`config.mk`:
```
export PLATFORM = asap7
export DESIGN_NAME = can_rx
export DESIGN_NICKNAME = d
export VERILOG_FILES = /design/src/rtl/can_rx.sv
export SDC_FILE = /design/constraint.sdc
export NUM_CORES = 1
export LEC_CHECK = 0
export BUFFER_PORTS_ARGS = -buffer_cell BUFx4_ASAP7_75t_R
export CAP_MARGIN = 20
export CORE_UTILIZATION = 54
export CORNER = WC
export DETAILED_ROUTE_END_ITERATION = 8
export PLACE_DENSITY = 0.74
export SYNTH_ARGS = -nofsm -noshare
export SYNTH_HDL_FRONTEND = slang
export SYNTH_SLANG_ARGS = --single-unit
```
`constraint.sdc`:
```
# times in ps, capacitances in fF
create_clock -name clk -period 990 [get_ports clk]
set_clock_uncertainty 15 [all_clocks]
set_input_delay 49.5 -clock clk [delete_from_list [all_inputs] [get_ports clk]]
set_output_delay 49.5 -clock clk [all_outputs]
set_load 1 [all_outputs]
```
`src/rtl/can_rx.sv`:
```
// Bit-level CAN receiver: synchronises the bus line, hard-syncs on the
// start-of-frame edge, removes stuff bits and deserialises SOF + 8 data
// bits (MSB first) + 1 recessive stop bit. Delivers the byte with a
// one-cycle valid strobe and flags stuff and framing errors.
module can_rx #(
    parameter int BIT_CYCLES   = 16,
    parameter int SAMPLE_POINT = 10,
    parameter int IDLE_BITS    = 3
) (
    input  logic       clk,
    input  logic       reset_n,
    input  logic       can_in,
    output logic [7:0] rx_data,
    output logic       rx_valid,
    output logic       stuff_err,
    output logic       frame_err,
    output logic       busy
);

    localparam int CNT_W  = (BIT_CYCLES > 1) ? $clog2(BIT_CYCLES) : 1;
    localparam int IDLE_W = $clog2(IDLE_BITS + 1);

    typedef enum logic [2:0] {
        S_WAIT_IDLE,
        S_IDLE,
        S_SOF,
        S_DATA,
        S_STUFF_LAST,
        S_STOP
    } state_t;

    logic              sync1_q, can_s_q, can_prev_q;
    logic [CNT_W-1:0]  cnt_q, cnt_d;
    state_t            state_q, state_d;
    logic [IDLE_W-1:0] idle_cnt_q, idle_cnt_d;
    logic              run_val_q, run_val_d;
    logic [2:0]        run_len_q, run_len_d;
    logic [2:0]        bit_idx_q, bit_idx_d;
    logic [7:0]        shift_q, shift_d;
    logic [7:0]        rx_data_q, rx_data_d;
    logic              rx_valid_q, rx_valid_d;
    logic              stuff_err_q, stuff_err_d;
    logic              frame_err_q, frame_err_d;
    logic              busy_q, busy_d;

    logic              fall_edge;
    logic              sample;
    logic              is_stuff;
    logic [2:0]        run_len_inc;

    assign fall_edge   = can_prev_q & ~can_s_q;
    assign sample      = (cnt_q == CNT_W'(SAMPLE_POINT - 1));
    // Five equal bits in a row means the next sampled bit is a stuff bit.
    assign is_stuff    = (run_len_q == 3'd5);
    assign run_len_inc = (can_s_q == run_val_q) ? run_len_q + 3'd1 : 3'd1;

    // Next-state logic: bit timer, frame FSM, destuffing and output pulses.
    always_comb begin
        cnt_d       = (cnt_q == CNT_W'(BIT_CYCLES - 1)) ? '0 : cnt_q + CNT_W'(1);
        state_d     = state_q;
        idle_cnt_d  = idle_cnt_q;
        run_val_d   = run_val_q;
        run_len_d   = run_len_q;
        bit_idx_d   = bit_idx_q;
        shift_d     = shift_q;
        rx_data_d   = rx_data_q;
        rx_valid_d  = 1'b0;
        stuff_err_d = 1'b0;
        frame_err_d = 1'b0;
        // busy stays up through the rx_valid cycle and drops right after it.
        busy_d      = busy_q & ~rx_valid_q;

        case (state_q)
            S_WAIT_IDLE: begin
                if (sample) begin
                    if (can_s_q) begin
                        if (idle_cnt_q == IDLE_W'(IDLE_BITS - 1)) begin
                            idle_cnt_d = '0;
                            state_d    = S_IDLE;
                        end else begin
                            idle_cnt_d = idle_cnt_q + IDLE_W'(1);
                        end
                    end else begin
                        idle_cnt_d = '0;
                    end
                end
            end
            S_IDLE: begin
                if (fall_edge) begin
                    cnt_d   = '0;
                    busy_d  = 1'b1;
                    state_d = S_SOF;
                end
            end
            S_SOF: begin
                if (sample) begin
                    if (!can_s_q) begin
                        run_val_d = 1'b0;
                        run_len_d = 3'd1;
                        bit_idx_d = 3'd0;
                        state_d   = S_DATA;
                    end else begin
                        busy_d  = 1'b0;
                        state_d = S_IDLE;
                    end
                end
            end
            S_DATA, S_STUFF_LAST: begin
                if (sample) begin
                    if (is_stuff) begin
                        if (can_s_q != run_val_q) begin
                            run_val_d = can_s_q;
                            run_len_d = 3'd1;
                            if (state_q == S_STUFF_LAST) begin
                                state_d = S_STOP;
                            end
                        end else begin
                            stuff_err_d = 1'b1;
                            busy_d      = 1'b0;
                            idle_cnt_d  = '0;
                            state_d     = S_WAIT_IDLE;
                        end
                    end else begin
                        shift_d   = {shift_q[6:0], can_s_q};
                        bit_idx_d = bit_idx_q + 3'd1;
                        run_val_d = can_s_q;
                        run_len_d = run_len_inc;
                        if (bit_idx_q == 3'd7) begin
                            state_d = (run_len_inc == 3'd5) ? S_STUFF_LAST : S_STOP;
                        end
                    end
                end
            end
            S_STOP: begin
                if (sample) begin
                    idle_cnt_d = '0;
                    state_d    = S_WAIT_IDLE;
                    if (can_s_q) begin
                        rx_data_d  = shift_q;
                        rx_valid_d = 1'b1;
                    end else begin
                        frame_err_d = 1'b1;
                        busy_d      = 1'b0;
                    end
                end
            end
            default: begin
                idle_cnt_d = '0;
                busy_d     = 1'b0;
                state_d    = S_WAIT_IDLE;
            end
        endcase
    end

    // State registers; synchroniser idles recessive out of reset.
    always_ff @(posedge clk or negedge reset_n) begin
        if (!reset_n) begin
            sync1_q     <= 1'b1;
            can_s_q     <= 1'b1;
            can_prev_q  <= 1'b1;
            cnt_q       <= '0;
            state_q     <= S_WAIT_IDLE;
            idle_cnt_q  <= '0;
            run_val_q   <= 1'b0;
            run_len_q   <= 3'd0;
            bit_idx_q   <= 3'd0;
            shift_q     <= 8'h00;
            rx_data_q   <= 8'h00;
            rx_valid_q  <= 1'b0;
            stuff_err_q <= 1'b0;
            frame_err_q <= 1'b0;
            busy_q      <= 1'b0;
        end else begin
            sync1_q     <= can_in;
            can_s_q     <= sync1_q;
            can_prev_q  <= can_s_q;
            cnt_q       <= cnt_d;
            state_q     <= state_d;
            idle_cnt_q  <= idle_cnt_d;
            run_val_q   <= run_val_d;
            run_len_q   <= run_len_d;
            bit_idx_q   <= bit_idx_d;
            shift_q     <= shift_d;
            rx_data_q   <= rx_data_d;
            rx_valid_q  <= rx_valid_d;
            stuff_err_q <= stuff_err_d;
            frame_err_q <= frame_err_d;
            busy_q      <= busy_d;
        end
    end

    assign rx_data   = rx_data_q;
    assign rx_valid  = rx_valid_q;
    assign stuff_err = stuff_err_q;
    assign frame_err = frame_err_q;
    assign busy      = busy_q;

endmodule

```
==> results of run 1 <==
==> cell families after synthesis <==
kind of cell	Yosys count	share of synthesized area, %
compound gates	52	18.7
xor+xnor	4	2.09
buf+inv	43	8.52
flops	39	48.3
other cells	1	0.143
simple gates	71	22.3
==> routing by layer <==
metal | up-vias | routed length [um] | GRT usage, %
M6 | 0 | 0 | 0
M7 | - | 0 | 0
M2 | 1144 | 201 | 16.9
M3 | 85 | 232 | 13.3
M4 | 11 | 33 | 1.88
M1 | 770 | - | -
M5 | 0 | 10 | 2.45
==> area by class of cell <==
cell class | count | area [sq um] | share of cell area [%]
clock buffer | 8 | 0.714 | 2.02
sequential | 39 | 14.8 | 41.9
inverter | 32 | 1.46 | 4.13
tap | 54 | 1.57 | 4.46
timing repair buffer | 20 | 1.87 | 5.29
tie | 39 | 1.71 | 4.83
multi-input combinational | 127 | 13.2 | 37.4
==> flip-flops by register name, summed over array words and instances, names as in the netlist, 2 cells and up <==
| name | cells |
|---|---|
| shift_q | 8 |
| run_len_q | 3 |
| idle_cnt_q | 2 |
| state_q | 3 |
| rx_data | 8 |
| bit_idx_q | 3 |
| cnt_q | 4 |
==> cell usage after synthesis, drive strengths merged (3+ instances only) <==
library cell	n	area, sq um
AND4	5	0.525
INV	32	1.46
OR3	9	0.787
DFFASRHQN	39	14.8
OA211	3	0.350
OR2	3	0.262
AO32	4	0.467
AOI21	11	1.28
OR4	6	0.671
NOR2	5	0.496
NAND2	15	1.31
AO21	14	1.22
AND2	16	1.57
BUF	11	1.15
AND3	9	0.802
OA21	13	1.33
==> worst max path at each step <==
stage / from / endpoint / slack, ps / cells after the start
floorplan: cnt_q[0] / state_q[1] / 479 / 6
global placement: cnt_q[0] / state_q[1] / 441 / 5
detailed placement: state_q[2] / state_q[1] / 439 / 6
CTS: can_s_q / state_q[1] / 427 / 6
global route: can_s_q / state_q[1] / 411 / 6
finish: can_s_q / state_q[1] / 427 / 6
==> power groups by stage <==
| stage | registers [mW] | clock network, mW | logic [mW] |
|---|---|---|---|
| 6_report | 0.0242 | 0.0201 | 0.0127 |
| 5_1_grt | 0.0243 | 0.0216 | 0.0132 |
| 4_1_cts | 0.0242 | 0.0206 | 0.0125 |
| 3_5_place_dp | 0.0249 | 0 | 0.0121 |
| 3_3_place_gp | 0.0249 | 0 | 0.0121 |
| 2_1_floorplan | 0.0239 | 0 | 0.0125 |
==> critical path, delay by kind of cell (launching register included) <==
family / cells / cell delay, ps
flip-flops: 1 / 167
buffers and inverters: 1 / 50
AND/OR/NAND/NOR: 2 / 183
AO/OA/AOI/OAI: 3 / 112
==> through the flow <==
| stage | hold WS (ps) | setup slack [ps] |
|---|---|---|
| finish | 6.23 | 427 |
| CTS | 3.50 | 427 |
| global route | 1.66 | 411 |
| detailed placement | 53.2 | 439 |
| global placement | 53.1 | 441 |
| floorplan | -8.34 | 479 |
==> timing repair <==
| item | 4_1_cts | 5_1_grt |
|---|---|---|
| setup buffers | 0 | 0 |
| hold buffers | 6 | 0 |
| hold endpoints to repair | 40 | 0 |
==> metrics.yaml, run 1 <==
ys_warn_count: 1
rsz0062_at_grt: "no"
p_comb_share_pct: 22.2
reg2regPathDepth: 6
seqPwrFrac_pct: 42.4
syn_inst: 210
ir_worst_vdd_uv: 574
reg2reg_slack_ps: 427
hpwl_um: 333
io_pins: 15
post-route-util_pct: 65.0
p_sw_share_pct: 33.8
ctsResizeCount: 0
drive_gt1_share_pct: 30.2
cts_tree: "built"
most-common-layout-cells: "DFFASRHQNx1 (39), TIEHIx1 (39), INVx1 (29)"
critPathRequiredTime_ps: 1018
chipHeight_um: 9.53
dr.pass1.iters: 2
nFillCells: 312
syn_avg_cell_area_sq_um: 0.146
criticalPathCategory: "reg2reg"
tightestPinTransition_ps: 236
dpl.cell_count: 305
clockBufferDepth: 2
post_drt_via_cell_ratio: 6.30
hold_path_class: "in2async"
cts_root_buf: "BUFx2"
fp.coreArea_sq_um: 54.3
track_usage_pct: 7.05
cp.arrival_ps: 592
fp.dieArea_sq_um: 90.8
fin_cells: 319
synthArstFlopShare_pct: 100
clock_latency_ps: 78
ant_nets: 0
fin_area_sq_um: 35.3
rr_endpoint: "state_q[1]"
max_cap_viol_count: 0
fin_crit_ps: 563
cp_common_cell: "OR4x2"
area_growth_pct: 15.2
overflow: 0
wirelength_um: 478
grt_pass1_wl_um: 813
fin_crit_sh_pct: 56.9
setup-tns-final_ps: 0
drc_errors: 0
rows: 27
fmax_mhz: 1780
synth.yosys.seq_area_share_pct: 48.3
worstPathCellList: "INVx3 -> OA31x2 -> AO221x1 -> OR4x2 -> OR4x2 -> OAI21x1"
final-hold-violation-count: 0
drv_slew: 0
ctsHtreeMaxLevel: 2
synth_seq_cells: 39
synth.distinct_cells: 38
place.gp.congestion: 0.544
wl_per_cell_um: 1.50
vias: 2010
totalPowerFinal_uw: 57.0
setup-violations-final: 0
clk_transition_reported_paths_ps: 52
slowest_delay_ps: 167
n_antenna_cell: 0
first_iter_violations: 43
crit_path_end_kind: "register"
place_area_sq_um: 34.1
cp-start-kind: "register"
cts_sinks: 39
cts_buffers: 5
initial_utilization_pct: 56.4
grt_max_degree: 37
p_switching_uw: 19.3
p_int_uw: 37.4
p_leak_nw: 403
port_buffers: 14
outcome: "completed"
maxSlewHeadroom_pct: 26.1
die_width_um: 9.53
power.density_nw_per_um2: 1620
grt_pass1_vias: 1773
critPathMaxFanout: 11
synthFlopType: "DFFASRHQNx1"
syn_area_sq_um: 30.6
slowest_stage: "DFFASRHQNx1"
r2r_start: "can_s_q"
num-nets-final: 267
clockPowerShare_pct: 35.3
(Power assumes the default switching activity.)
==> run 2, diff against run 1 <==
==> constraint.sdc (replaced) <==
# times in ps, capacitances in fF
create_clock -name clk -period 550 [get_ports clk]
set_clock_uncertainty 15 [all_clocks]
set_input_delay 27.5 -clock clk [delete_from_list [all_inputs] [get_ports clk]]
set_output_delay 27.5 -clock clk [all_outputs]
set_load 1 [all_outputs]
==> run 2 against run 1 <==
Hold slack gained 8.2 ps. Flip-flop and latch count is the same. Cell count grew 2.8%. Sequential share of layout area shrank 0.96 points. Critical path depth is the same. Sequential power grew 76%. Design area grew 2.4%. Core utilization grew 1.5 points. Routed wire length shrank 1.5%. Maximum frequency grew 9.2%. Count of clock-buffer cells in the layout shrank 1.
==> metrics.yaml, run 2 (synthesis results as in run 1) <==
outcome: "completed"
clock_latency_ps: 81  # +3 ps
chipHeight_um: 9.53  # unchanged
tightestPinTransition_ps: 123  # -113 ps
cts_root_buf: "BUFx2"
overflow: 0  # unchanged
fmax_mhz: 1940  # +9.2%
initial_utilization_pct: 56.4  # unchanged
cp-startpoint: "state_q[0]"
hold_path_class: "in2reg"
cts_buffers: 5  # unchanged
fin_area_sq_um: 36.1  # +2.4%
num-nets-final: 276  # +3.4%
most-common-layout-cells: "DFFASRHQNx1 (39), TIEHIx1 (39), INVx1 (29)"
area_growth_pct: 17.9
crit_path_end_kind: "register"
reg2regPathDepth: 6  # unchanged
fin_crit_ps: 516  # -47.2 ps
clk_transition_reported_paths_ps: 54  # +2 ps
fp.dieArea_sq_um: 90.8  # unchanged
nFillCells: 306  # -1.9%
fp.coreArea_sq_um: 54.3  # unchanged
dr.pass1.iters: 3  # +1
setup-violations-final: 0  # unchanged
ir_worst_vdd_uv: 771  # +34%
fin_cells: 328  # +2.8%
die_width_um: 9.53  # unchanged
hpwl_um: 345  # +3.7%
place.gp.congestion: 0.559  # +2.7%
grt_max_degree: 40  # +8.1%
setup-tns-final_ps: 0  # unchanged
rsz0062_at_grt: "no"
place_area_sq_um: 34.7  # +1.7%
grt_pass1_wl_um: 817  # +0.49%
final-hold-violation-count: 0  # unchanged
dpl.cell_count: 313  # +2.6%
min-delay-start: "can_in"
maxSlewHeadroom_pct: 61.4  # +35 points
cp-start-kind: "register"
wirelength_um: 471  # -1.5%
cp.arrival_ps: 554  # -38 ps
fin_crit_sh_pct: 93.8  # +37 points
drv_slew: 0  # unchanged
port_buffers: 14  # unchanged
drive_gt1_share_pct: 32.5  # +2.3 points
grt_pass1_vias: 1825  # +2.9%
p_leak_nw: 421  # +4.3%
first_iter_violations: 14  # -67%
vias: 2019  # +0.45%
wl_per_cell_um: 1.44  # -4.2%
r2r_start: "state_q[0]"
power.density_nw_per_um2: 2960  # +83%
track_usage_pct: 7.07  # +0.021 points
criticalPathCategory: "reg2reg"
n_antenna_cell: 0  # unchanged
totalPowerFinal_uw: 107  # +88%
drc_errors: 0  # unchanged
ant_nets: 0  # unchanged
cts_sinks: 39  # unchanged
io_pins: 15  # unchanged
max_cap_viol_count: 0  # unchanged
critPathMaxFanout: 8  # -3
ctsHtreeMaxLevel: 2  # unchanged
critPathRequiredTime_ps: 588  # -431 ps
clockBufferDepth: 2  # unchanged
rows: 27  # unchanged
cts_tree: "built"
whs_path_depth: 4
post_drt_via_cell_ratio: 6.16  # -2.3%
[run 2: cell count changes in the layout (fill, tap and decap cells not counted)]
cell	change
BUFx2	+6
BUFx6f	+1
BUFx8	+1
INVx3	+1
[run 2: layout make-up]
class                   count  area, sq um  area share, %
clock inverters             1       0.0729          0.202
inverters                  32         1.46           4.04
well taps                  54         1.57           4.36
tie cells                  39         1.71           4.72
multi-input cells         127         13.2           36.5
repair buffers             29         2.60           7.18
flip-flops and latches     39         14.8           40.9
clock buffers               7        0.744           2.06
[run 2: repair_timing]
item,CTS,global route
hold buffers,7,0
hold endpoints to repair,40,0
setup buffers,0,0
[run 2: worst paths after layout]
path,endpoint,slack [ps]
setup / recovery,state_q[1],34
hold / removal,sync1_q,14
setup reg to reg,state_q[1],34
hold reg to reg,can_s_q,51
max in group asynchronous,can_prev_q,426
min in group asynchronous,shift_q[2],23
[run 2: power by group]
part / internal, mW / switching, mW / leakage, nW
clock: 0.0186 / 0.0214 / 13.3
combinational: 0.0115 / 0.0125 / 333
sequential: 0.0406 / 0.00198 / 74.7
[run 2: through the flow]
step / utilization (%) / setup slack [ps] / hold WS [ps]
detailed placement: 63.9 / 37.1 / 31.1
global route: 66.5 / 24.6 / 4.24
global placement: 63.9 / 43.6 / 31.1
finish: 66.5 / 34.0 / 14.4
floorplan: - / 39.3 / -30.3
CTS: 66.5 / 33.8 / 9.61
[run 2: routing by layer]
metal / global-route usage, % / routed length (um) / share of wire [%]
M7: 0 / 0 / 0
M6: 0 / 0 / 0
M5: 2.45 / 11 / 2.3
M4: 2.53 / 43 / 9.1
M3: 13.5 / 232 / 49
M2: 16.3 / 184 / 39
[run 2: worst max-delay path, cell delays in order, from the launching register on]
cell         delay, ps
DFFASRHQNx1        137
AND2x2              61
AND2x2              45
AO221x1             49
OR4x2               72
OR4x2               91
OAI21x1             19
==> run 3, diff against run 2 <==
--- a/config.mk
+++ b/config.mk
@@ -10,6 +10,7 @@
 export CORE_UTILIZATION = 54
 export CORNER = WC
 export DETAILED_ROUTE_END_ITERATION = 8
+export MAX_ROUTING_LAYER = M5
 export PLACE_DENSITY = 0.74
 export SYNTH_ARGS = -nofsm -noshare
 export SYNTH_HDL_FRONTEND = slang
==> run 3 against run 2 <==
Total power fell by 2.1%. Non-clock buffer count is 1 lower. Maximum frequency fell by 0.81%. Flip-flop and latch count stayed put. Sequential share of layout area grew 0.17 points. Cell count down 0.61%. Via count down 0.15%.
==> metrics.yaml, run 3 (synthesis results as in run 1) <==
outcome: "completed"
vias: 2016  # -0.15%
p_int_uw: 70.1  # -0.97%
drc_errors: 0  # unchanged
ant_nets: 0  # unchanged
cp-start-kind: "register"
p_switching_uw: 34.2  # -4.4%
hpwl_um: 354  # +2.7%
clock_latency_ps: 79  # -2 ps
nFillCells: 312  # +2.0%
die_width_um: 9.53  # unchanged
fin_cells: 326  # -0.61%
rr_endpoint: "state_q[1]"
fin_area_sq_um: 36.0  # -0.40%
place.gp.congestion: 0.582  # +4.2%
hold_path_class: "in2async"
setup-violations-final: 0  # unchanged
r2r_start: "state_q[0]"
wirelength_um: 470  # -0.21%
fp.coreArea_sq_um: 54.3  # unchanged
dr.pass1.iters: 2  # -1
grt_pass1_wl_um: 808  # -1.1%
post_drt_via_cell_ratio: 6.18  # +0.46%
place_area_sq_um: 34.7  # unchanged
rsz0062_at_grt: "no"
cts_tree: "built"
cp-startpoint: "state_q[0]"
totalPowerFinal_uw: 105  # -2.1%
wl_m4_um: 43  # unchanged
io_pins: 15  # unchanged
max_cap_viol_count: 0  # unchanged
dr_wl_m3_um: 231  # -0.43%
track_usage_pct: 9.19  # +2.1 points
post-route-util_pct: 66.2  # -0.27 points
clockPowerShare_pct: 36.0  # -1.4 points
cts_sinks: 39  # unchanged
cp.arrival_ps: 556  # +2 ps
drv_slew: 0  # unchanged
critPathRequiredTime_ps: 586  # -2 ps
overflow: 0  # unchanged
worst_slack_ps: 29.7  # -4.23 ps
critPathMaxFanout: 8  # unchanged
seqPwrFrac_pct: 40.8  # +0.9 points
pre_cts_slack_ps: 36.2  # -0.907 ps
wl_per_cell_um: 1.44  # +0.40%
m2_length_um: 185  # +0.54%
reg2regPathDepth: 6  # unchanged
dpl.cell_count: 313  # unchanged
cts_root_buf: "BUFx2"
fp.dieArea_sq_um: 90.8  # unchanged
fin_crit_ps: 520  # +4.23 ps
fin_crit_sh_pct: 94.6  # +0.77 points
num-nets-final: 275  # -0.36%
cts_buffers: 5  # unchanged
power.density_nw_per_um2: 2910  # -1.7%
drive_gt1_share_pct: 32.0  # -0.50 points
clk_transition_reported_paths_ps: 52  # -2 ps
port_buffers: 14  # unchanged
fmax_mhz: 1920  # -0.81%
n_antenna_cell: 0  # unchanged
setup-tns-final_ps: 0  # unchanged
most-common-layout-cells: "DFFASRHQNx1 (39), TIEHIx1 (39), INVx1 (29)"
maxSlewHeadroom_pct: 60.9  # -0.55 points
rows: 27  # unchanged
reg2reg_slack_ps: 30  # -4 ps
grt_pass1_vias: 1822  # -0.16%
crit_path_end_kind: "register"
multi_input_area_sq_um: 13.2  # unchanged
p_comb_share_pct: 23.2  # +0.5 points
criticalPathCategory: "reg2reg"
regArea_sq_um: 14.8  # unchanged
initial_utilization_pct: 56.4  # unchanged
p_sw_share_pct: 32.7  # -0.78 points
ctsHtreeMaxLevel: 2  # unchanged
first_iter_violations: 50  # +36
clockBufferDepth: 2  # unchanged
tightestPinTransition_ps: 125  # +1.76 ps
area_growth_pct: 17.5
p_leak_nw: 419  # -0.48%
final-hold-violation-count: 0  # unchanged
chipHeight_um: 9.53  # unchanged
ir_worst_vdd_uv: 714  # -7.3%
cp-endpoint: "state_q[1]"
grt_max_degree: 40  # unchanged
cts_setup_buffers: 0  # unchanged
holdWs_ps: 2.28  # -12.1 ps
run 3: changes by cell type in the layout (fill, tap and decap cells not counted):
cell,delta
INVx3,-1
BUFx2,-1
run 3: cell type report:
cell class              instances  share of cell area (%)
inverters                      32                    4.05
flip-flops and latches         39                    41.1
clock buffers                   7                    2.07
repair buffers                 28                    7.01
multi-input cells             127                    36.7
well taps                      54                    4.38
tie cells                      39                    4.74
run 3: timing repair:
item	4_1_cts	5_1_grt
setup endpoints to repair	0	0
hold endpoints to repair	40	0
hold buffers	6	0
run 3: per-layer routing:
layer	vias to the layer above	global-route usage [%]	share of wire, %
M7	-	-	0
M2	1112	16.7	39
M3	107	13.3	49
M5	0	2.40	2.1
M6	0	-	0
M1	785	-	-
M4	12	2.25	9.1
run 3: worst min-delay path by stage:
stage / startpoint / endpoint / slack [ps] / depth (start not counted)
global placement: can_in / sync1_q / 31 / 1
floorplan: reset_n / can_prev_q / -30 / 0
finish: reset_n / bit_idx_q[1] / 2 / 4
detailed placement: can_in / sync1_q / 31 / 1
global route: reset_n / bit_idx_q[1] / 0.8 / 4
CTS: reset_n / shift_q[3] / 2 / 4
run 3: worst max-delay path, cell delays in order (launching register included):
cell and delay (ps):
DFFASRHQNx1 138, AND2x2 61, AND2x2 45, AO221x1 49, OR4x2 73, OR4x2 92, OAI21x1 19
run 3: power groups by stage:
stage	Clock (mW)	Combinational, mW	Sequential (mW)
2_1_floorplan	0	0.0222	0.0430
3_3_place_gp	0	0.0233	0.0440
3_5_place_dp	0	0.0234	0.0440
4_1_cts	0.0386	0.0242	0.0427
5_1_grt	0.0403	0.0256	0.0429
6_report	0.0378	0.0243	0.0427
